This run uses the ASAP7 PDK with modified .lib files. The gates' delay, capacitance and power values were changed, so the results differ from those of the original ASAP7. The other PDK files (.lef, .gds, wire RC) are unchanged.

### config.mk
export PLATFORM = asap7
export DESIGN_NAME = led_blink_scheduler
export DESIGN_NICKNAME = d
export VERILOG_FILES = /design/src/rtl/led_blink_scheduler.sv
export SDC_FILE = /design/constraint.sdc
export NUM_CORES = 1
export LEC_CHECK = 0
export BC_NLDM_LIB_FILES = /design/modified/asap7sc7p5t_AO_RVT_FF_nldm_211120.lib /design/modified/asap7sc7p5t_INVBUF_RVT_FF_nldm_220122.lib /design/modified/asap7sc7p5t_OA_RVT_FF_nldm_211120.lib /design/modified/asap7sc7p5t_SIMPLE_RVT_FF_nldm_211120.lib /design/modified/asap7sc7p5t_SEQ_RVT_FF_nldm_220123.lib
export CAP_MARGIN = 25
export CORE_MARGIN = 2
export CORE_UTILIZATION = 30
export CORNER = BC
export CTS_CLUSTER_DIAMETER = 20
export DETAILED_ROUTE_END_ITERATION = 8
export DONT_BUFFER_PORTS = 1
export GPL_TIMING_DRIVEN = 0
export HOLD_SLACK_MARGIN = 10.0
export SYNTH_ARGS = -nofsm -noshare
export SYNTH_HDL_FRONTEND = slang
export SYNTH_SLANG_ARGS = --single-unit
### constraint.sdc
# times in ps, capacitances in fF
create_clock -name clock -period 580 [get_ports clock]
set_clock_uncertainty 10 [all_clocks]
set_input_delay 116 -clock clock [delete_from_list [all_inputs] [get_ports clock]]
set_output_delay 116 -clock clock [all_outputs]
set_load 10 [all_outputs]
### src/rtl/led_blink_scheduler.sv
// Multi-channel LED scheduler: one shared prescaler tick drives per-channel
// OFF/SOLID/BLINK/ONESHOT state machines configured over a valid/ready port.
module led_blink_scheduler #(
    parameter int unsigned N_LEDS   = 4,
    parameter int unsigned TICK_DIV = 500,
    parameter int unsigned PERIOD_W = 8,
    localparam int unsigned CHAN_W  = (N_LEDS > 1) ? $clog2(N_LEDS) : 1
) (
    input  logic                clock,
    input  logic                reset,
    input  logic                io_en,
    input  logic                io_cfg_valid,
    output logic                io_cfg_ready,
    input  logic [CHAN_W-1:0]   io_cfg_chan,
    input  logic [1:0]          io_cfg_mode,
    input  logic [PERIOD_W-1:0] io_cfg_period,
    output logic [N_LEDS-1:0]   io_leds,
    output logic [N_LEDS-1:0]   io_done,
    output logic                io_busy
);

    localparam int unsigned PRE_W = $clog2(TICK_DIV);

    typedef enum logic [1:0] {
        MODE_OFF     = 2'd0,
        MODE_SOLID   = 2'd1,
        MODE_BLINK   = 2'd2,
        MODE_ONESHOT = 2'd3
    } mode_t;

    logic [PRE_W-1:0]    pre_q, pre_d;
    logic                ready_q, ready_d;
    logic                busy_q, busy_d;
    logic [N_LEDS-1:0]   led_q, led_d;
    logic [N_LEDS-1:0]   done_q, done_d;
    mode_t               mode_q   [N_LEDS];
    mode_t               mode_d   [N_LEDS];
    logic [PERIOD_W-1:0] period_q [N_LEDS];
    logic [PERIOD_W-1:0] period_d [N_LEDS];
    logic [PERIOD_W-1:0] count_q  [N_LEDS];
    logic [PERIOD_W-1:0] count_d  [N_LEDS];

    logic                tick_c;
    logic                accept_c;
    logic [PERIOD_W-1:0] wr_period_c;

    assign tick_c      = io_en && (pre_q == PRE_W'(TICK_DIV - 1));
    assign accept_c    = io_cfg_valid && ready_q;
    assign wr_period_c = (io_cfg_period == '0) ? PERIOD_W'(1) : io_cfg_period;

    assign io_cfg_ready = ready_q;
    assign io_leds      = led_q;
    assign io_done      = done_q;
    assign io_busy      = busy_q;

    // State register
    always_ff @(posedge clock or negedge reset) begin
        if (!reset) begin
            pre_q   <= '0;
            ready_q <= 1'b0;
            busy_q  <= 1'b0;
            led_q   <= '0;
            done_q  <= '0;
            for (int i = 0; i < N_LEDS; i++) begin
                mode_q[i]   <= MODE_OFF;
                period_q[i] <= PERIOD_W'(1);
                count_q[i]  <= '0;
            end
        end else begin
            pre_q   <= pre_d;
            ready_q <= ready_d;
            busy_q  <= busy_d;
            led_q   <= led_d;
            done_q  <= done_d;
            for (int i = 0; i < N_LEDS; i++) begin
                mode_q[i]   <= mode_d[i];
                period_q[i] <= period_d[i];
                count_q[i]  <= count_d[i];
            end
        end
    end

    // Next-state: prescaler, handshake, per-channel mode machines
    always_comb begin
        pre_d   = pre_q;
        ready_d = ~accept_c;
        led_d   = led_q;
        done_d  = '0;
        busy_d  = 1'b0;

        if (io_en) begin
            pre_d = tick_c ? '0 : pre_q + PRE_W'(1);
        end

        for (int i = 0; i < N_LEDS; i++) begin
            mode_d[i]   = mode_q[i];
            period_d[i] = period_q[i];
            count_d[i]  = count_q[i];

            // A write to this channel takes priority over a coincident tick
            if (accept_c && (io_cfg_chan == CHAN_W'(i))) begin
                mode_d[i]   = mode_t'(io_cfg_mode);
                period_d[i] = wr_period_c;
                count_d[i]  = '0;
                led_d[i]    = (io_cfg_mode != 2'(MODE_OFF));
            end else if (tick_c) begin
                case (mode_q[i])
                    MODE_SOLID: led_d[i] = 1'b1;
                    MODE_BLINK: begin
                        if (count_q[i] == period_q[i] - PERIOD_W'(1)) begin
                            count_d[i] = '0;
                            led_d[i]   = ~led_q[i];
                        end else begin
                            count_d[i] = count_q[i] + PERIOD_W'(1);
                        end
                    end
                    MODE_ONESHOT: begin
                        if (count_q[i] == period_q[i] - PERIOD_W'(1)) begin
                            mode_d[i]  = MODE_OFF;
                            count_d[i] = '0;
                            led_d[i]   = 1'b0;
                            done_d[i]  = 1'b1;
                        end else begin
                            count_d[i] = count_q[i] + PERIOD_W'(1);
                        end
                    end
                    default: led_d[i] = 1'b0;
                endcase
            end

            busy_d = busy_d | (mode_d[i] != MODE_OFF);
        end
    end

endmodule

### asap7_excerpts/config.mk
# Some lines of asap7/config.mk
# A value set with ?= is a default, which the design's own settings replace.
export DONT_USE_CELLS          = *x1p*_ASAP7* *xp*_ASAP7*
export DONT_USE_CELLS          += SDF* ICG*
export IO_PLACER_H             ?= M4
export IO_PLACER_V             ?= M5
export MIN_ROUTING_LAYER       ?= M2
export MIN_CLK_ROUTING_LAYER   ?= M4
export MAX_ROUTING_LAYER       ?= M7
### asap7_excerpts/tech.lef
# Some lines of asap7/lef/asap7_tech_1x_201209.lef
LAYER M1
  TYPE ROUTING ;
  DIRECTION VERTICAL ;
  PITCH 0.036 ;
  WIDTH 0.018 ;
END M1
LAYER M2
  TYPE ROUTING ;
  DIRECTION HORIZONTAL ;
  WIDTH 0.018 ;
  PITCH 0.045 0.036 ;
END M2
LAYER M3
  TYPE ROUTING ;
  DIRECTION VERTICAL ;
  PITCH 0.036 ;
  WIDTH 0.018 ;
END M3
LAYER M4
  TYPE ROUTING ;
  DIRECTION HORIZONTAL ;
  PITCH 0.048 ;
  WIDTH 0.024 ;
END M4
LAYER M5
  TYPE ROUTING ;
  DIRECTION VERTICAL ;
  PITCH 0.048 ;
  WIDTH 0.024 ;
END M5
LAYER M6
  TYPE ROUTING ;
  DIRECTION HORIZONTAL ;
  PITCH 0.064 ;
  WIDTH 0.032 ;
END M6
LAYER M7
  TYPE ROUTING ;
  DIRECTION VERTICAL ;
  PITCH 0.064 ;
  WIDTH 0.032 ;
  TYPE ROUTING ;
  DIRECTION VERTICAL ;
END M7
# Some lines of asap7/lef/asap7sc7p5t_28_R_1x_220121a.lef
SITE asap7sc7p5t
  CLASS CORE ;
  SIZE 0.054 BY 0.270 ;
END asap7sc7p5t
### asap7_excerpts/setRC.tcl
# Some lines of asap7/setRC.tcl
# Resistance in kohm and capacitance in fF, per um of wire. Final timing uses extracted values instead.
set_layer_rc -layer M2 -resistance 4.62311E-02 -capacitance 1.84542E-01
set_layer_rc -layer M3 -resistance 3.63251E-02 -capacitance 1.53955E-01
set_layer_rc -layer M4 -resistance 2.03083E-02 -capacitance 1.89434E-01
set_layer_rc -layer M5 -resistance 1.93005E-02 -capacitance 1.71593E-01
set_layer_rc -layer M6 -resistance 1.18619E-02 -capacitance 1.76146E-01
set_layer_rc -layer M7 -resistance 1.25311E-02 -capacitance 1.47030E-01
set_wire_rc -signal -resistance 3.23151E-02 -capacitance 1.73323E-01
set_wire_rc -clock -resistance 5.13971E-02 -capacitance 1.44549E-01
### asap7_excerpts/modified/cells.lib
/* Modified .lib (not the original ASAP7 values) */
/* Excerpt of the modified library that the flow read. Cells: for some kinds of gate, the type with
   the most total area after synthesis of run 1. Some cells of the worst setup path after synthesis
   of run 1 are included. Delay tables are given for some arcs of that path, cut to the rows and
   columns near its slews and loads. Where several tables fit an arc's edges, the slowest sets its
   delay; tables that set no delay on this path are left out. The other tables are samples, cut to
   their first index points. Units and nominal conditions, the same in each file, are given once.
   Everything else is left out. */
/* /design/modified/asap7sc7p5t_AO_RVT_FF_nldm_211120.lib (modified) */
library (asap7sc7p5t_AO_RVT_FF_nldm_211120) {
  delay_model : table_lookup;
  capacitive_load_unit (1,ff);
  leakage_power_unit : "1pW";
  time_unit : "1ps";
  voltage_unit : "1V";
  input_threshold_pct_fall : 50;
  input_threshold_pct_rise : 50;
  nom_voltage : 0.77;
  output_threshold_pct_fall : 50;
  output_threshold_pct_rise : 50;
  slew_lower_threshold_pct_fall : 10;
  slew_lower_threshold_pct_rise : 10;
  slew_upper_threshold_pct_fall : 90;
  slew_upper_threshold_pct_rise : 90;
  lu_table_template (delay_template_7x7_x1) {
    variable_1 : input_net_transition;
    variable_2 : total_output_net_capacitance;
  }
  power_lut_template (power_template_7x7_x1) {
    variable_1 : input_transition_time;
    variable_2 : total_output_net_capacitance;
  }
  cell (AO21x1_ASAP7_75t_R) {
    area : 0.08748;
    leakage_power () {
      value : 74.6337;
    }
    pin (Y) {
      direction : output;
      function : "(A1 * A2) + (B)";
      max_capacitance : 46.08;
      internal_power () {
        related_pin : "B";
        when : "(!A1 * !A2)";
        rise_power (power_template_7x7_x1) {
          index_1 ("5, 10, 20");
          index_2 ("0.72, 1.44");
          values ( \
            "0.125809, 0.131727", \
            "0.119768, 0.124638", \
            "0.116231, 0.120646" \
          );
        }
      }
    }
    pin (A1) {
      direction : input;
      capacitance : 0.706809;
      rise_capacitance : 0.706809;
      fall_capacitance : 0.697221;
    }
    pin (A2) {
      direction : input;
      capacitance : 0.722957;
      rise_capacitance : 0.722957;
      fall_capacitance : 0.722761;
    }
    pin (B) {
      direction : input;
      capacitance : 0.723288;
      rise_capacitance : 0.714573;
      fall_capacitance : 0.723288;
    }
  }
  cell (AO22x2_ASAP7_75t_R) {
    area : 0.1458;
    pin (Y) {
      direction : output;
      function : "(A1 * A2) + (B1 * B2)";
      max_capacitance : 92.16;
      timing () {
        related_pin : "B2";
        timing_sense : positive_unate;
        timing_type : combinational;
        when : "(!A1 * A2 * B1)";
        cell_fall (delay_template_7x7_x1) {
          index_1 ("20, 40");
          index_2 ("1.44, 2.88");
          values ( \
            "42.023, 46.6564", \
            "51.6202, 56.369" \
          );
        }
      }
    }
    pin (A1) {
      direction : input;
      capacitance : 0.652883;
      rise_capacitance : 0.652883;
      fall_capacitance : 0.652476;
    }
    pin (A2) {
      direction : input;
      capacitance : 0.709585;
      rise_capacitance : 0.701107;
      fall_capacitance : 0.709585;
    }
    pin (B1) {
      direction : input;
      capacitance : 0.694694;
      rise_capacitance : 0.694694;
      fall_capacitance : 0.686094;
    }
    pin (B2) {
      direction : input;
      capacitance : 0.739593;
      rise_capacitance : 0.739593;
      fall_capacitance : 0.739552;
    }
  }
}
/* /design/modified/asap7sc7p5t_INVBUF_RVT_FF_nldm_220122.lib (modified) */
library (asap7sc7p5t_INVBUF_RVT_FF_nldm_211120) {
  lu_table_template (delay_template_7x7_x1) {
    variable_1 : input_net_transition;
    variable_2 : total_output_net_capacitance;
  }
  cell (BUFx2_ASAP7_75t_R) {
    area : 0.0729;
    leakage_power () {
      value : 73.9318;
    }
    pin (Y) {
      direction : output;
      function : "A";
      max_capacitance : 92.16;
    }
    pin (A) {
      direction : input;
      capacitance : 0.888645;
      rise_capacitance : 0.888645;
      fall_capacitance : 0.888127;
    }
  }
  cell (BUFx3_ASAP7_75t_R) {
    area : 0.08748;
    pin (Y) {
      direction : output;
      function : "A";
      max_capacitance : 92.16;
      timing () {
        related_pin : "A";
        timing_sense : positive_unate;
        timing_type : combinational;
        cell_fall (delay_template_7x7_x1) {
          index_1 ("10, 20, 40, 80");
          index_2 ("5.76, 11.52, 23.04");
          values ( \
            "20.6459, 26.1174, 36.4799", \
            "24.1634, 29.6496, 40.0037", \
            "29.6726, 35.2667, 45.67", \
            "37.3863, 43.1116, 53.5949" \
          );
        }
      }
    }
    pin (A) {
      direction : input;
      capacitance : 1.06801;
      rise_capacitance : 1.06778;
      fall_capacitance : 1.06801;
    }
  }
  cell (INVx1_ASAP7_75t_R) {
    area : 0.04374;
    leakage_power () {
      value : 45.0104;
    }
    pin (Y) {
      direction : output;
      function : "!A";
      max_capacitance : 46.08;
    }
    pin (A) {
      direction : input;
      capacitance : 0.683716;
      rise_capacitance : 0.683678;
      fall_capacitance : 0.683716;
    }
  }
  cell (INVx2_ASAP7_75t_R) {
    area : 0.05832;
    pin (Y) {
      direction : output;
      function : "!A";
      max_capacitance : 92.16;
      timing () {
        related_pin : "A";
        timing_sense : negative_unate;
        timing_type : combinational;
        cell_fall (delay_template_7x7_x1) {
          index_1 ("5, 10, 20");
          index_2 ("1.44, 2.88");
          values ( \
            "4.38477, 6.08033", \
            "5.47712, 7.54625", \
            "6.88728, 9.64874" \
          );
        }
      }
    }
    pin (A) {
      direction : input;
      capacitance : 1.32045;
      rise_capacitance : 1.31949;
      fall_capacitance : 1.32045;
    }
  }
}
/* /design/modified/asap7sc7p5t_OA_RVT_FF_nldm_211120.lib (modified) */
library (asap7sc7p5t_OA_RVT_FF_nldm_211120) {
  lu_table_template (delay_template_7x7_x1) {
    variable_1 : input_net_transition;
    variable_2 : total_output_net_capacitance;
  }
  cell (OA21x2_ASAP7_75t_R) {
    area : 0.10206;
    leakage_power () {
      value : 174.038;
    }
    pin (Y) {
      direction : output;
      function : "(A1 * B) + (A2 * B)";
      max_capacitance : 92.16;
      timing () {
        related_pin : "A1";
        timing_sense : positive_unate;
        timing_type : combinational;
        cell_rise (delay_template_7x7_x1) {
          index_1 ("5, 10");
          index_2 ("1.44, 2.88");
          values ( \
            "24.1436, 28.0499", \
            "26.3995, 30.3069" \
          );
        }
      }
    }
    pin (A1) {
      direction : input;
      capacitance : 0.643091;
      rise_capacitance : 0.634525;
      fall_capacitance : 0.643091;
    }
    pin (A2) {
      direction : input;
      capacitance : 0.67443;
      rise_capacitance : 0.67443;
      fall_capacitance : 0.674358;
    }
    pin (B) {
      direction : input;
      capacitance : 0.661774;
      rise_capacitance : 0.661774;
      fall_capacitance : 0.654422;
    }
  }
}
/* /design/modified/asap7sc7p5t_SIMPLE_RVT_FF_nldm_211120.lib (modified) */
library (asap7sc7p5t_SIMPLE_RVT_FF_nldm_250407) {
  lu_table_template (delay_template_7x7) {
    variable_1 : input_net_transition;
    variable_2 : total_output_net_capacitance;
  }
  power_lut_template (power_template_7x7) {
    variable_1 : input_transition_time;
    variable_2 : total_output_net_capacitance;
  }
  cell (AND3x1_ASAP7_75t_R) {
    area : 0.08748;
    cell_leakage_power : 99.9476;
    leakage_power () {
      value : 99.9476;
    }
    pin (Y) {
      direction : output;
      function : "(A * B * C)";
      max_capacitance : 46.08;
      timing () {
        related_pin : "A";
        timing_sense : positive_unate;
        timing_type : combinational;
        cell_rise (delay_template_7x7) {
          index_1 ("5, 10, 20");
          index_2 ("0.72, 1.44, 2.88");
          values ( \
            "15.7137, 18.2676, 22.6285", \
            "16.9664, 19.5061, 23.8603", \
            "19.4497, 22.0027, 26.3705" \
          );
        }
      }
    }
    pin (A) {
      direction : input;
      capacitance : 0.842785;
      rise_capacitance : 0.841624;
      fall_capacitance : 0.842785;
    }
    pin (B) {
      direction : input;
      capacitance : 0.790057;
      rise_capacitance : 0.790057;
      fall_capacitance : 0.775646;
    }
    pin (C) {
      direction : input;
      capacitance : 0.832588;
      rise_capacitance : 0.832588;
      fall_capacitance : 0.817187;
    }
  }
  cell (NAND2x1_ASAP7_75t_R) {
    area : 0.08748;
    cell_leakage_power : 62.7996;
    leakage_power () {
      value : 62.7996;
    }
    pin (Y) {
      direction : output;
      function : "(!A) + (!B)";
      max_capacitance : 46.08;
      timing () {
        related_pin : "A";
        timing_sense : negative_unate;
        timing_type : combinational;
        cell_rise (delay_template_7x7) {
          index_1 ("5, 10, 20");
          index_2 ("0.72, 1.44");
          values ( \
            "10.7794, 13.5625", \
            "13.0576, 15.8574", \
            "17.0891, 20.4204" \
          );
        }
      }
    }
    pin (A) {
      direction : input;
      capacitance : 1.30557;
      rise_capacitance : 1.30557;
      fall_capacitance : 1.26483;
    }
    pin (B) {
      direction : input;
      capacitance : 1.30747;
      rise_capacitance : 1.30552;
      fall_capacitance : 1.30747;
    }
  }
  cell (NOR2x1_ASAP7_75t_R) {
    area : 0.08748;
    cell_leakage_power : 60.0935;
    leakage_power () {
      value : 60.0935;
    }
    pin (Y) {
      direction : output;
      function : "(!A * !B)";
      max_capacitance : 46.08;
      timing () {
        related_pin : "A";
        timing_sense : negative_unate;
        timing_type : combinational;
        cell_rise (delay_template_7x7) {
          index_1 ("5, 10, 20");
          index_2 ("0.72, 1.44");
          values ( \
            "10.5026, 13.4267", \
            "12.3891, 15.4065", \
            "14.8195, 18.4171" \
          );
        }
      }
    }
    pin (A) {
      direction : input;
      capacitance : 1.65595;
      rise_capacitance : 1.60018;
      fall_capacitance : 1.65595;
    }
    pin (B) {
      direction : input;
      capacitance : 1.67837;
      rise_capacitance : 1.67837;
      fall_capacitance : 1.67539;
    }
  }
  cell (OR3x1_ASAP7_75t_R) {
    area : 0.08748;
    cell_leakage_power : 71.3506;
    leakage_power () {
      value : 71.3506;
    }
    pin (Y) {
      direction : output;
      function : "(A) + (B) + (C)";
      max_capacitance : 46.08;
    }
    pin (A) {
      direction : input;
      capacitance : 0.862877;
      rise_capacitance : 0.862877;
      fall_capacitance : 0.861256;
    }
    pin (B) {
      direction : input;
      capacitance : 0.809407;
      rise_capacitance : 0.793927;
      fall_capacitance : 0.809407;
    }
    pin (C) {
      direction : input;
      capacitance : 0.853074;
      rise_capacitance : 0.835775;
      fall_capacitance : 0.853074;
    }
  }
  cell (OR3x2_ASAP7_75t_R) {
    area : 0.10206;
    pin (Y) {
      direction : output;
      function : "(A) + (B) + (C)";
      max_capacitance : 92.16;
      timing () {
        related_pin : "B";
        timing_sense : positive_unate;
        timing_type : combinational;
        cell_fall (delay_template_7x7) {
          index_1 ("5, 10");
          index_2 ("5.76, 11.52");
          values ( \
            "47.3148, 59.2075", \
            "48.9105, 60.808" \
          );
        }
      }
    }
    pin (A) {
      direction : input;
      capacitance : 0.864034;
      rise_capacitance : 0.864034;
      fall_capacitance : 0.862668;
    }
    pin (B) {
      direction : input;
      capacitance : 0.809337;
      rise_capacitance : 0.793705;
      fall_capacitance : 0.809337;
    }
    pin (C) {
      direction : input;
      capacitance : 0.849299;
      rise_capacitance : 0.832086;
      fall_capacitance : 0.849299;
    }
  }
  cell (TIEHIx1_ASAP7_75t_R) {
    area : 0.04374;
    cell_leakage_power : 1.24538;
    leakage_power () {
      value : 1.24538;
    }
    pin (H) {
      direction : output;
      function : "1";
    }
  }
  cell (XNOR2x2_ASAP7_75t_R) {
    area : 0.16038;
    cell_leakage_power : 205.305;
    leakage_power () {
      value : 205.305;
    }
    pin (Y) {
      direction : output;
      function : "(A * B) + (!A * !B)";
      max_capacitance : 92.16;
      timing () {
        related_pin : "A";
        timing_sense : non_unate;
        timing_type : combinational;
        cell_rise (delay_template_7x7) {
          index_1 ("5, 10");
          index_2 ("1.44, 2.88");
          values ( \
            "22.1868, 24.6129", \
            "23.423, 25.8549" \
          );
        }
      }
      internal_power () {
        related_pin : "B";
        rise_power (power_template_7x7) {
          index_1 ("5, 10");
          index_2 ("1.44, 2.88");
          values ( \
            "1.20438, 1.22339", \
            "1.19288, 1.21075" \
          );
        }
      }
    }
    pin (A) {
      direction : input;
      capacitance : 1.12553;
      rise_capacitance : 1.11886;
      fall_capacitance : 1.12553;
    }
    pin (B) {
      direction : input;
      capacitance : 1.05491;
      rise_capacitance : 1.05491;
      fall_capacitance : 0.954946;
    }
  }
}
/* /design/modified/asap7sc7p5t_SEQ_RVT_FF_nldm_220123.lib (modified) */
library (asap7sc7p5t_SEQ_RVT_FF_nldm_220123) {
  lu_table_template (delay_template_7x7) {
    variable_1 : input_net_transition;
    variable_2 : total_output_net_capacitance;
  }
  power_lut_template (passive_power_template_7x1) {
    variable_1 : input_transition_time;
  }
  cell (DFFASRHQNx1_ASAP7_75t_R) {
    area : 0.37908;
    leakage_power () {
      value : 245.966;
    }
    pin (QN) {
      direction : output;
      function : "IQN";
      max_capacitance : 46.08;
      timing () {
        related_pin : "CLK";
        timing_sense : non_unate;
        timing_type : rising_edge;
        cell_rise (delay_template_7x7) {
          index_1 ("5, 10");
          index_2 ("0.72, 1.44");
          values ( \
            "39.1605, 42.9043", \
            "40.7665, 44.5211" \
          );
        }
      }
    }
    pin (CLK) {
      direction : input;
      capacitance : 0.654098;
      rise_capacitance : 0.654098;
      fall_capacitance : 0.653845;
      internal_power () {
        when : "(!D * !RESETN * !SETN * !QN)";
        rise_power (passive_power_template_7x1) {
          index_1 ("5, 10, 20");
          values ( \
            "0.31443, 0.30988, 0.305474" \
          );
        }
      }
    }
    pin (D) {
      direction : input;
      capacitance : 0.810458;
      rise_capacitance : 0.810458;
      fall_capacitance : 0.806664;
    }
    pin (RESETN) {
      direction : input;
      capacitance : 1.04378;
      rise_capacitance : 1.04378;
      fall_capacitance : 1.04039;
    }
    pin (SETN) {
      direction : input;
      capacitance : 1.5138;
      rise_capacitance : 1.51074;
      fall_capacitance : 1.5138;
    }
    ff (IQN,IQNN) {
      clear : "!SETN";
      clocked_on : "CLK";
      next_state : "!D";
      preset : "!RESETN";
    }
  }
}
(results with the modified .lib)
==> The excerpt's cells in the synthesized netlist of run 1 <==
{ "synth_cell_usage": {"columns": ["cell", "n", "total_area_um2"], "rows": [
  ["DFFASRHQNx1", 91, 34.496],
  ["AO21x1", 59, 5.161],
  ["XNOR2x2", 27, 4.330],
  ["AND3x1", 43, 3.762],
  ["NOR2x1", 39, 3.412],
  ["OA21x2", 32, 3.266],
  ["INVx1", 73, 3.193],
  ["OR3x1", 35, 3.062],
  ["NAND2x1", 25, 2.187],
  ["BUFx2", 13, 0.948],
  ["AO22x2", 2, 0.292],
  ["BUFx3", 2, 0.175],
  ["OR3x2", 1, 0.102],
  ["INVx2", 1, 0.058],
  ["TIEHIx1", 1, 0.044],
  ["other types (20)", 135, 15.586],
  ["all cells", 579, 80.073]
]} }

==> Worst setup path after synthesis of run 1, arc by arc <==
No wires, ideal clock.
{ "synth_launch": {"path_type": "input -> register", "port_arrival_ps": 116.0} }
{ "synth_path_arcs": {"columns": ["cell", "arc", "edges", "input_transition_ps", "fanout", "load_cap_fF", "cell_delay_ps"], "rows": [
  ["INVx2", "A->Y", "rise->fall", 0.0, 2, 2.08, 3.9],
  ["OR3x2", "B->Y", "fall->fall", 5.1, 7, 6.24, 48.3],
  ["OR5x1", "D->Y", "fall->fall", 33.5, 2, 2.74, 65.0],
  ["BUFx3", "A->Y", "fall->fall", 33.3, 10, 8.55, 30.5],
  ["OR4x2", "B->Y", "fall->fall", 20.4, 4, 3.11, 55.1],
  ["AO22x2", "B2->Y", "fall->fall", 25.1, 2, 1.62, 45.0],
  ["OR3x1", "B->Y", "fall->fall", 16.6, 1, 0.74, 32.7],
  ["OR5x1", "E->Y", "fall->fall", 13.1, 1, 0.81, 49.8]
]} }
{ "synth_capture": {"t_arrival_ps": 446.4, "required_time_ps": 561.5, "path_slack_ps": 115.1} }

(results with the modified .lib)
==> flow_metrics.py, run 1 <==
metrics = {
    "sta": {
        "min_period_over_period": 0.7573,
        "setup-tns-final_ps": 0,
        "hold_ws_ps": 25.63,
        "finalSetupViolCount": 0,
        "tightest_slew_ps": 387.4,
        "slew_headroom": -0.2107,
        "fmax_mhz": 2277,
        "rsz0062_at_grt": "no",
        "drv_slew": 46,
        "finalCriticalPeriod_ps": 439.2,
        "finalHoldViolations": 0,
    },
    "layout": {
        "drive_gt1_frac": 0.2380,
        "num-fill-cells": 1257,
        "fin_cells": 803,
        "area_growth_pct": 11.56,
        "final_cell_mix": "91 x DFFASRHQNx1, 91 x TIEHIx1, 74 x INVx1, 59 x AO21x1, 43 x AND3x1",
        "diodes": 0,
        "multi_input_area_sq_um": 41.16,
        "ff_latch_area_sq_um": 34.50,
        "nets": 696,
    },
    "yosys": {
        "avgSynthCellArea_sq_um": 0.1383,
        "ys_ff_latch": 91,
        "ys_seq_area_frac": 0.4308,
        "yosys-top-cells-area": "DFFASRHQNx1 43%, AO21x1 6.4%, XNOR2x2 5.4%, AND3x1 4.7%, NOR2x1 4.3%",
        "synth_cells": 579,
        "ys_types": 35,
        "syn-cell-area_sq_um": 80.07,
        "synth.top_cell.area_share": 0.4308,
        "ys_warn_count": 1,
        "yosys.area.top_type": "DFFASRHQNx1",
    },
    "status": {
        "status": "finished, violations left",
        "violations": "max-slew violations",
    },
    "place": {
        "place_inst": 787,
        "gp_congestion": 0.5416,
        "hpwl_mm": 1.165,
        "portBuffers": 0,
    },
    "floorplan": {
        "die_w_microns": 20.34,
        "die-area_sq_um": 413.6,
        "top_level_ports": 26,
        "core_sq_um": 258.9,
        "rows": 59,
        "start_util": 0.3093,
        "die_y_microns": 20.34,
    },
    "drt": {
        "route.m3.wl_microns": 749,
        "num_vias": 5420,
        "wl_m4_microns": 125,
        "m2_length_microns": 650,
        "drtIter0Drc": 133,
        "ant_nets": 0,
        "avgRoutedWirePerCell_microns": 1.973,
        "dr.pass1.iters": 4,
        "drc": 0,
        "top_layer_used": "M5",
        "route.final.wire_length_mm": 1.584,
        "vias_per_cell": 6.750,
    },
    "power": {
        "p_comb_frac": 0.314,
        "peakVddDrop_mv": 1.994,
        "power.internal_w": 0.0003588,
        "p_leak_nw": 56.09,
        "p_switching_w": 0.0002724,
        "p_sw_frac": 0.4315,
        "seqPwrFrac": 0.428,
        "clkPwrFrac": 0.258,
        "power_density_nw_per_um2": 7066,
    },
    "grt": {
        "globalRouteTotalUtil": 0.04628,
        "grt_start_max_net_pins": 92,
        "grt_pass1_wl_mm": 2.451,
        "grt_overflow": 0,
        "grt_pass1_vias": 4665,
    },
    "cts": {
        "cts_tree": "built",
        "postCtsHoldBufs": 0,
        "cts_setup_buffers": 0,
        "path_clk_slew_ps": 29,
        "htree_levels": 3,
        "cts_buffer_depth": 2,
        "clkLatencyLatePin_ps": 66,
        "cts_buffers": 9,
        "cts_root_buf": "BUFx4",
        "cts-resized-gates": 0,
        "clkSinkCount": 91,
    },
    "setup_path": {
        "timing.rr.end": "io_busy",
        "crit_type": "flop to flop",
        "rrSetupSlack_ps": 141,
        "critPathLaunchType": "flop",
        "crit_slowest_cell": "OR5x1",
        "cp-end-kind": "flop",
        "cp_cell_sequence": "OR3x2 > OR5x1 > BUFx3 > OR4x2 > AO22x2 > OR3x1 > OR5x1",
        "cp_common_cell": "OR5x1",
        "timing.rr.start": "pre_q[0]",
        "worstPathArrival_ps": 488,
        "rr_worst_depth": 7,
        "slowest_delay_ps": 72,
        "required_ps": 629,
        "cp_max_fo": 10,
    },
    "flow_run": {
        "maxCapViolCount": 0,
    },
    "hold_path": {
        "hp-class": "primary input to asynchronous set/reset pin",
    },
}
synthesized netlist by cell type:
cell type and instances:
OAI21x1 9, AOI211x1 2, TIEHIx1 1, AO21x1 59, XNOR2x2 27, NOR3x1 4, XOR2x2 17, BUFx3 2
OA21x2 32, AND3x1 43, BUFx2 13, OR4x2 1, OR3x1 35, DFFASRHQNx1 91, INVx1 73, OR4x1 12
AO32x1 2, OR3x2 1, NAND2x1 25, OA211x2 6, OAI22x1 2, AOI21x1 4, NAND3x1 3, OR2x2 17
AO221x1 2, AO21x2 1, AND5x1 5, OR5x1 10, AO22x2 2, INVx2 1, OA221x2 1, NOR2x1 39
AO22x1 2, AND2x2 27, AND4x1 8
power by group through the flow:
stage	sequential, W	clock [W]	combinational (W)
2_1_floorplan	0.000268	0	0.000187
3_3_place_gp	0.000275	0	0.000197
3_5_place_dp	0.000274	0	0.000198
4_1_cts	0.000270	0.000166	0.000199
5_1_grt	0.000273	0.000172	0.000207
6_report	0.000270	0.000163	0.000198
layout make-up:
type / count / area share
Tap cell: 118 / 0.03852
Multi-Input combinational cell: 398 / 0.4607
Inverter: 74 / 0.03640
Sequential cell: 91 / 0.3862
Clock buffer: 9 / 0.01028
Tie cell: 91 / 0.04456
Clock inverter: 7 / 0.01077
Buffer: 15 / 0.01257
critical path, delay by kind of cell, from the launching register on:
family,cells,cell delay [ps]
flops,1,57
compound gates,1,48
buf+inv,1,35
simple gates,5,281
how the worst max path moves through the flow:
stage                           start  endpoint  slack (ps)  cells past startpoint
after floorplan                 io_en   io_busy         115                      8
after global placement          io_en   io_busy          81                      8
after detailed placement        io_en   io_busy          81                      8
after CTS                    pre_q[0]   io_busy         140                      7
after global routing      period_q[3]   io_busy         134                      9
final                        pre_q[0]   io_busy         141                      7
state kept, by name, summed over array words and instances (netlist names):
register	count
io_cfg_ready	1
pre_q	9
io_done	4
mode_q	8
io_leds	4
io_busy	1
period_q	32
count_q	32
metal layers:
layer,track usage,up-vias
M6,0,0
M1,-,2082
M7,0,-
M2,0.1077,3083
M4,0.01803,34
M3,0.08776,221
M5,0.01359,0
logic make-up (layout without fill, tap and decap cells):
logic type,count (synthesis),count (layout),share of synthesized area
DFF,91,91,0.4308
xor gates and xnor gates,44,44,0.08813
buffers and inverters,89,105,0.05462
AOI/OAI and AO/OA,124,124,0.1586
and+or+nand+nor,230,230,0.2673
other,1,91,0.0005462
stage by stage:
stage               setup slack (ps)  total power [W]  instance area, sq um    util
floorplan                      115.1        0.0004552                 84.01       -
global placement               81.32        0.0004719                 87.45  0.3377
detailed placement             81.09        0.0004729                 87.45  0.3377
CTS                            140.1        0.0006347                 89.33  0.3450
global route                   134.0        0.0006520                 89.33  0.3450
finish                         140.8        0.0006312                 89.33  0.3450
Note: power is estimated with default switching activity, not from simulation.
==> run 2, diff against run 1 <==
--- a/config.mk
+++ b/config.mk
@@ -5,6 +5,7 @@
 export SDC_FILE = /design/constraint.sdc
 export NUM_CORES = 1
 export LEC_CHECK = 0
+export ABC_AREA = 1
 export BC_NLDM_LIB_FILES = /design/modified/asap7sc7p5t_AO_RVT_FF_nldm_211120.lib /design/modified/asap7sc7p5t_INVBUF_RVT_FF_nldm_220122.lib /design/modified/asap7sc7p5t_OA_RVT_FF_nldm_211120.lib /design/modified/asap7sc7p5t_SIMPLE_RVT_FF_nldm_211120.lib /design/modified/asap7sc7p5t_SEQ_RVT_FF_nldm_220123.lib
 export CAP_MARGIN = 25
 export CORE_MARGIN = 2
==> constraint.sdc (replaced) <==
# times in ps, capacitances in fF
create_clock -name clock -period 441 [get_ports clock]
set_clock_uncertainty 10 [all_clocks]
set_input_delay 88.2 -clock clock [delete_from_list [all_inputs] [get_ports clock]]
set_output_delay 88.2 -clock clock [all_outputs]
set_load 10 [all_outputs]
(results with the modified .lib)
==> flow_metrics.py, run 2 <==
metrics = {
    "hold_path": {
        "hold_depth": 2,
        "hp-class": "primary input to flop",
    },
    "sta": {
        "rsz0062_at_grt": "no",
        "slew_headroom": 0.2964,
        "tightest_slew_ps": 225.2,
        "setup-tns-final_ps": 0,
        "finalHoldViolations": 0,
        "fmax_mhz": 3194,
        "drv_slew": 0,
        "hold_ws_ps": 16.03,
        "finalCriticalPeriod_ps": 313.1,
        "min_period_over_period": 0.7100,
        "finalSetupViolCount": 0,
    },
    "cts": {
        "cts_root_buf": "BUFx4",
        "cts_tree": "built",
        "cts_setup_buffers": 0,
        "htree_levels": 3,
        "cts_buffer_depth": 2,
        "clkLatencyLatePin_ps": 66,
        "cts_buffers": 9,
        "path_clk_slew_ps": 31,
        "postCtsHoldBufs": 2,
        "clkSinkCount": 91,
    },
    "yosys": {
        "synth.top_cell.area_share": 0.4079,
        "synth.most_common_cell": "INVx1",
        "ys_ff_latch": 91,
        "syn-cell-area_sq_um": 84.58,
        "async_flop_share": 1.000,
        "ys_warn_count": 1,
        "yosys-top-cells-area": "DFFASRHQNx1 41%, XOR2x2 9.3%, AND3x1 6.9%, NAND2x1 6.1%, AND2x2 5.2%",
        "synth_common_cells": "100 x INVx1, 91 x DFFASRHQNx1, 67 x AND3x1, 59 x NAND2x1, 50 x AND2x2",
        "synth_cells": 613,
        "avgSynthCellArea_sq_um": 0.1380,
        "yosys.area.top_type": "DFFASRHQNx1",
        "ys_seq_area_frac": 0.4079,
        "synth_ff_type": "DFFASRHQNx1",
        "ys_types": 37,
    },
    "setup_path": {
        "rr_worst_depth": 10,
        "cp-end-kind": "flop",
        "crit_type": "flop to flop",
        "cp_max_fo": 10,
        "worstPathArrival_ps": 358,
        "required_ps": 485,
        "critPathLaunchType": "flop",
    },
    "layout": {
        "stdcell_area_sq_um": 93.94,
        "area_growth_pct": 11.07,
        "final_cell_mix": "101 x INVx1, 91 x DFFASRHQNx1, 91 x TIEHIx1, 67 x AND3x1, 59 x NAND2x1",
        "ff_latch_area_sq_um": 34.50,
        "multi_input_area_sq_um": 44.26,
        "num-fill-cells": 1342,
        "diodes": 0,
        "final_common_cell": "INVx1",
        "nets": 733,
        "drive_gt1_frac": 0.2895,
        "largestRegisters": "count_q x32, period_q x32, pre_q x9",
    },
    "drt": {
        "avgRoutedWirePerCell_microns": 1.778,
        "wl_m4_microns": 111,
        "dr.pass1.iters": 3,
        "top_layer_used": "M5",
        "vias_per_cell": 6.179,
        "route.final.wire_length_mm": 1.501,
        "route.m3.wl_microns": 706,
        "num_vias": 5215,
        "drc": 0,
        "ant_nets": 0,
        "m2_length_microns": 625,
        "drtIter0Drc": 105,
    },
    "grt": {
        "grt_start_max_net_pins": 90,
        "grt_pass1_wl_mm": 2.417,
        "grt_overflow": 0,
        "globalRouteTotalUtil": 0.04305,
        "grt_pass1_vias": 4714,
    },
    "power": {
        "peakVddDrop_mv": 3.562,
        "power_density_nw_per_um2": 11120,
        "p_leak_nw": 67.83,
    },
    "place": {
        "placed_cell_area_sq_um": 92.07,
        "gp_congestion": 0.5276,
        "hpwl_mm": 1.124,
        "portBuffers": 0,
    },
    "floorplan": {
        "core_sq_um": 274.8,
        "die_w_microns": 20.79,
        "top_level_ports": 26,
        "start_util": 0.3078,
        "die_y_microns": 20.79,
        "die-area_sq_um": 432.2,
        "rows": 61,
    },
    "status": {
        "status": "completed",
    },
    "flow_run": {
        "maxCapViolCount": 0,
    },
}
## run 2: cell count changes after synthesis, moves of 16 or more
cell     previous run  this run
XNOR2x2            27         6
NOR2x1             39        14
OR2x2              17         1
AND2x2             27        50
XOR2x2             17        49
OR3x1              35         0
NAND2x1            25        59
INVx1              73       100
AO21x1             59        30
AND3x1             43        67
## run 2: per-stage QoR
| stage | setup WS (ps) | util | power (W) | cells |
|---|---|---|---|---|
| global placement | 116.0 | 0.3350 | 0.0008388 | 825 |
| detailed placement | 116.0 | 0.3350 | 0.0008406 | 825 |
| finish | 127.9 | 0.3418 | 0.001045 | 844 |
| CTS | 125.0 | 0.3416 | 0.001053 | 843 |
| floorplan | 135.3 | - | 0.0008093 | 703 |
| global route | 116.9 | 0.3418 | 0.001086 | 844 |
## run 2: final timing paths
kind	slack, ps	endpoint	from
setup / recovery	128	count_q[17]	io_cfg_ready
hold / removal	16	io_cfg_ready	io_cfg_valid
setup reg to reg	128	count_q[17]	io_cfg_ready
hold reg to reg	41	count_q[7]	count_q[7]
max in group asynchronous	324	period_q[24]	reset
min in group asynchronous	21	count_q[20]	reset
## run 2: area by class of cell
| type | instances | share of cell area |
|---|---|---|
| Clock inverter | 7 | 0.006674 |
| Multi-Input combinational cell | 404 | 0.4712 |
| Tap cell | 122 | 0.03787 |
| Inverter | 108 | 0.05246 |
| Tie cell | 91 | 0.04237 |
| Timing Repair Buffer | 3 | 0.003415 |
| Sequential cell | 91 | 0.3672 |
| Clock buffer | 9 | 0.009778 |
| Buffer | 9 | 0.009002 |
## run 2: worst max-delay path, stage by stage, from the launching register on
cell and delay, ps:
DFFASRHQNx1 55, INVx2 25, AND2x2 20, AND3x1 32, INVx1 21, BUFx3 32
AND2x2 24, INVx1 17, NAND2x1 18, AOI22x1 27, AND2x2 18
## run 2: routing by layer
metal | GRT usage | vias up
M1 | - | 2042
M2 | 0.09863 | 2965
M3 | 0.08183 | 179
M4 | 0.01525 | 29
M5 | 0.01537 | 0
M6 | 0 | 0
M7 | 0 | -
## run 2: cells by family (layout without fill, tap and decap cells)
logic type / after synthesis / after routing / synth area share
AO/OA/AOI/OAI: 102 / 102 / 0.1283
XOR/XNOR: 70 / 70 / 0.1353
buffers and inverters: 117 / 136 / 0.06826
flip-flops: 91 / 91 / 0.4079
other: 1 / 91 / 0.0005172
AND/OR/NAND/NOR: 232 / 232 / 0.2598
## run 2: power by group
| group | switching (W) | total, W | internal [W] | leakage [nW] |
|---|---|---|---|---|
| Combinational | 0.000234 | 0.000447 | 0.000213 | 53.2 |
| Clock | 0.000142 | 0.000204 | 0.0000623 | 1.23 |
| Sequential | 0.0000704 | 0.000394 | 0.000324 | 13.4 |
| Total | 0.000446 | 0.00104 | 0.000599 | 67.8 |
==> run 3, diff against run 2 <==
==> constraint.sdc (replaced) <==
# times in ps, capacitances in fF
create_clock -name clock -period 280 [get_ports clock]
set_clock_uncertainty 10 [all_clocks]
set_input_delay 56 -clock clock [delete_from_list [all_inputs] [get_ports clock]]
set_output_delay 56 -clock clock [all_outputs]
set_load 10 [all_outputs]
(results with the modified .lib)
==> flow_metrics.py, run 3 (same netlist as run 2, synthesis figures left out) <==
metrics = {
    "cts": {
        "cts_buffer_depth": 2,
        "htree_levels": 3,
        "path_clk_slew_ps": 32,
        "clkSinkCount": 91,
        "clkLatencyLatePin_ps": 66,
        "cts_buffers": 9,
        "cts_tree": "built",
        "cts_root_buf": "BUFx4",
    },
    "sta": {
        "drv_slew": 20,
        "fmax_mhz": 3377,
        "rsz0062_at_grt": "yes",
        "finalSetupViolCount": 19,
        "slew_headroom": -0.07614,
        "setup-tns-final_ps": -184.3,
        "hold_ws_ps": 4.118,
        "finalHoldViolations": 0,
        "layout_setup_ws_ps": -16.09,
        "tightest_slew_ps": 344.4,
        "min_period_over_period": 1.057,
        "finalCriticalPeriod_ps": 296.1,
    },
    "setup_path": {
        "worstPathArrival_ps": 343,
        "path_buf_inv": 2,
        "critPathLaunchType": "flop",
        "cp_cell_sequence": "AND2x4 > AND2x4 > XOR2x1 > XOR2x2 > AND3x2 > AND3x4 > INVx3 > AND2x4 > BUFx6f > AND3x1 > AO21x1",
        "required_ps": 327,
        "cp-end-kind": "flop",
        "timing.rr.end": "count_q[11]",
        "crit_family": "simple AND/OR/NAND/NOR gates",
        "cp_common_cell": "AND2x4",
        "rrSetupSlack_ps": -16,
        "cp_max_fo": 8,
        "crit_slowest_cell": "DFFASRHQNx1",
        "timing.rr.start": "period_q[9]",
        "rr_worst_depth": 11,
        "slowest_delay_ps": 64,
        "crit_type": "flop to flop",
    },
    "layout": {
        "largestRegisters": "count_q x32, period_q x32, pre_q x9",
        "drive_gt1_frac": 0.3745,
        "diodes": 0,
        "nets": 788,
        "final_util": 0.3680,
        "final_cell_mix": "91 x INVx1, 91 x DFFASRHQNx1, 91 x TIEHIx1, 61 x AND3x1, 53 x NAND2x1",
        "fin_cells": 899,
        "area_growth_pct": 19.57,
    },
    "power": {
        "power_density_nw_per_um2": 17310,
        "peakVddDrop_mv": 4.917,
        "p_leak_nw": 74.94,
    },
    "drt": {
        "avgRoutedWirePerCell_microns": 1.816,
        "dr.pass1.iters": 4,
        "route.final.wire_length_mm": 1.633,
        "drc": 0,
        "num_vias": 5593,
        "drtIter0Drc": 117,
        "top_layer_used": "M5",
        "m2_length_microns": 672,
        "route.m3.wl_microns": 813,
        "vias_per_cell": 6.221,
        "wl_m4_microns": 110,
        "ant_nets": 0,
    },
    "place": {
        "place_inst": 825,
        "gp_congestion": 0.5304,
        "portBuffers": 0,
        "hpwl_mm": 1.133,
    },
    "floorplan": {
        "top_level_ports": 26,
        "die_y_microns": 20.79,
        "core_sq_um": 274.8,
        "die-area_sq_um": 432.2,
        "die_w_microns": 20.79,
        "rows": 61,
        "start_util": 0.3078,
    },
    "grt": {
        "globalRouteTotalUtil": 0.04631,
        "grt_start_max_net_pins": 92,
        "grt_overflow": 0,
        "grt_pass1_wl_mm": 2.579,
        "grt_pass1_vias": 4952,
    },
    "status": {
        "status": "finished, violations left",
        "violations": "max-slew violations, negative setup slack",
    },
    "hold_path": {
        "hp-class": "primary input to asynchronous set/reset pin",
    },
    "flow_run": {
        "maxCapViolCount": 0,
    },
}
==> run 3: cell count changes in the layout (fill, tap and decap cells not counted), moves of 4 or more <==
cell,delta
AND3x4,+8
BUFx2,+16
AND2x4,+4
INVx1,-10
AND2x2,-4
AND3x1,-6
NAND2x2,+6
BUFx6f,+4
INVx2,+4
NAND2x1,-6
BUFx3,+35
INVx3,+4
==> run 3: layer usage <==
layer / GRT usage / vias up
M7: 0 / -
M6: 0 / 0
M5: 0.01028 / 0
M4: 0.01633 / 26
M3: 0.09347 / 160
M2: 0.1052 / 3254
M1: - / 2153
==> run 3: report_power, final <==
| part | switching, W | total [W] | internal, W |
|---|---|---|---|
| clock network | 0.000237 | 0.000342 | 0.000105 |
| registers | 0.000108 | 0.000619 | 0.000511 |
| logic | 0.000407 | 0.000790 | 0.000382 |
| total | 0.000753 | 0.00175 | 0.000998 |
==> run 3: worst max-delay path by stage <==
stage                             from          end  slack, ps  depth (start not counted)
after detailed placement   period_q[9]   io_leds[2]        -23                         11
after global placement     period_q[9]   io_leds[2]        -21                         11
after CTS                 period_q[10]   io_leds[2]        -19                         11
final                      period_q[9]  count_q[11]        -16                         11
after floorplan            period_q[9]   io_leds[2]         -9                         11
after global routing      period_q[17]   io_leds[1]        -22                         11
==> run 3: area by class of cell <==
cell class                      count  area [sq um]
Buffer                              9         1.035
Clock buffer                        9        0.9185
Clock inverter                      7         1.181
Fill cell                        1333         173.7
Inverter                          108         5.147
Multi-Input combinational cell    404         45.87
Sequential cell                    91         34.50
Tap cell                          122         3.558
Tie cell                           91         3.980
Timing Repair Buffer               58         4.943
==> run 3: what timing repair did <==
action,4_1_cts,5_1_grt
setup buffers,22,12
hold endpoints to repair,129,14
endpoints found under the setup margin,32,38
hold buffers,19,5
pin swaps,24,29
==> run 3: per-stage QoR <==
stage          setup WS [ps]  cell area, sq um  total power (W)
6_report              -16.09             101.1         0.001750
5_1_grt               -22.13             101.1         0.001811
4_1_cts               -18.88             99.16         0.001743
3_5_place_dp          -22.68             92.13         0.001327
3_3_place_gp          -20.84             92.13         0.001322
2_1_floorplan         -9.270             88.57         0.001276
==> run 3: worst register-to-register path: stages, from the launching register on <==
cell and delay [ps]:
DFFASRHQNx1 64, AND2x4 25, AND2x4 16, XOR2x1 19
XOR2x2 26, AND3x2 23, AND3x4 22, INVx3 5
AND2x4 15, BUFx6f 18, AND3x1 14, AO21x1 31
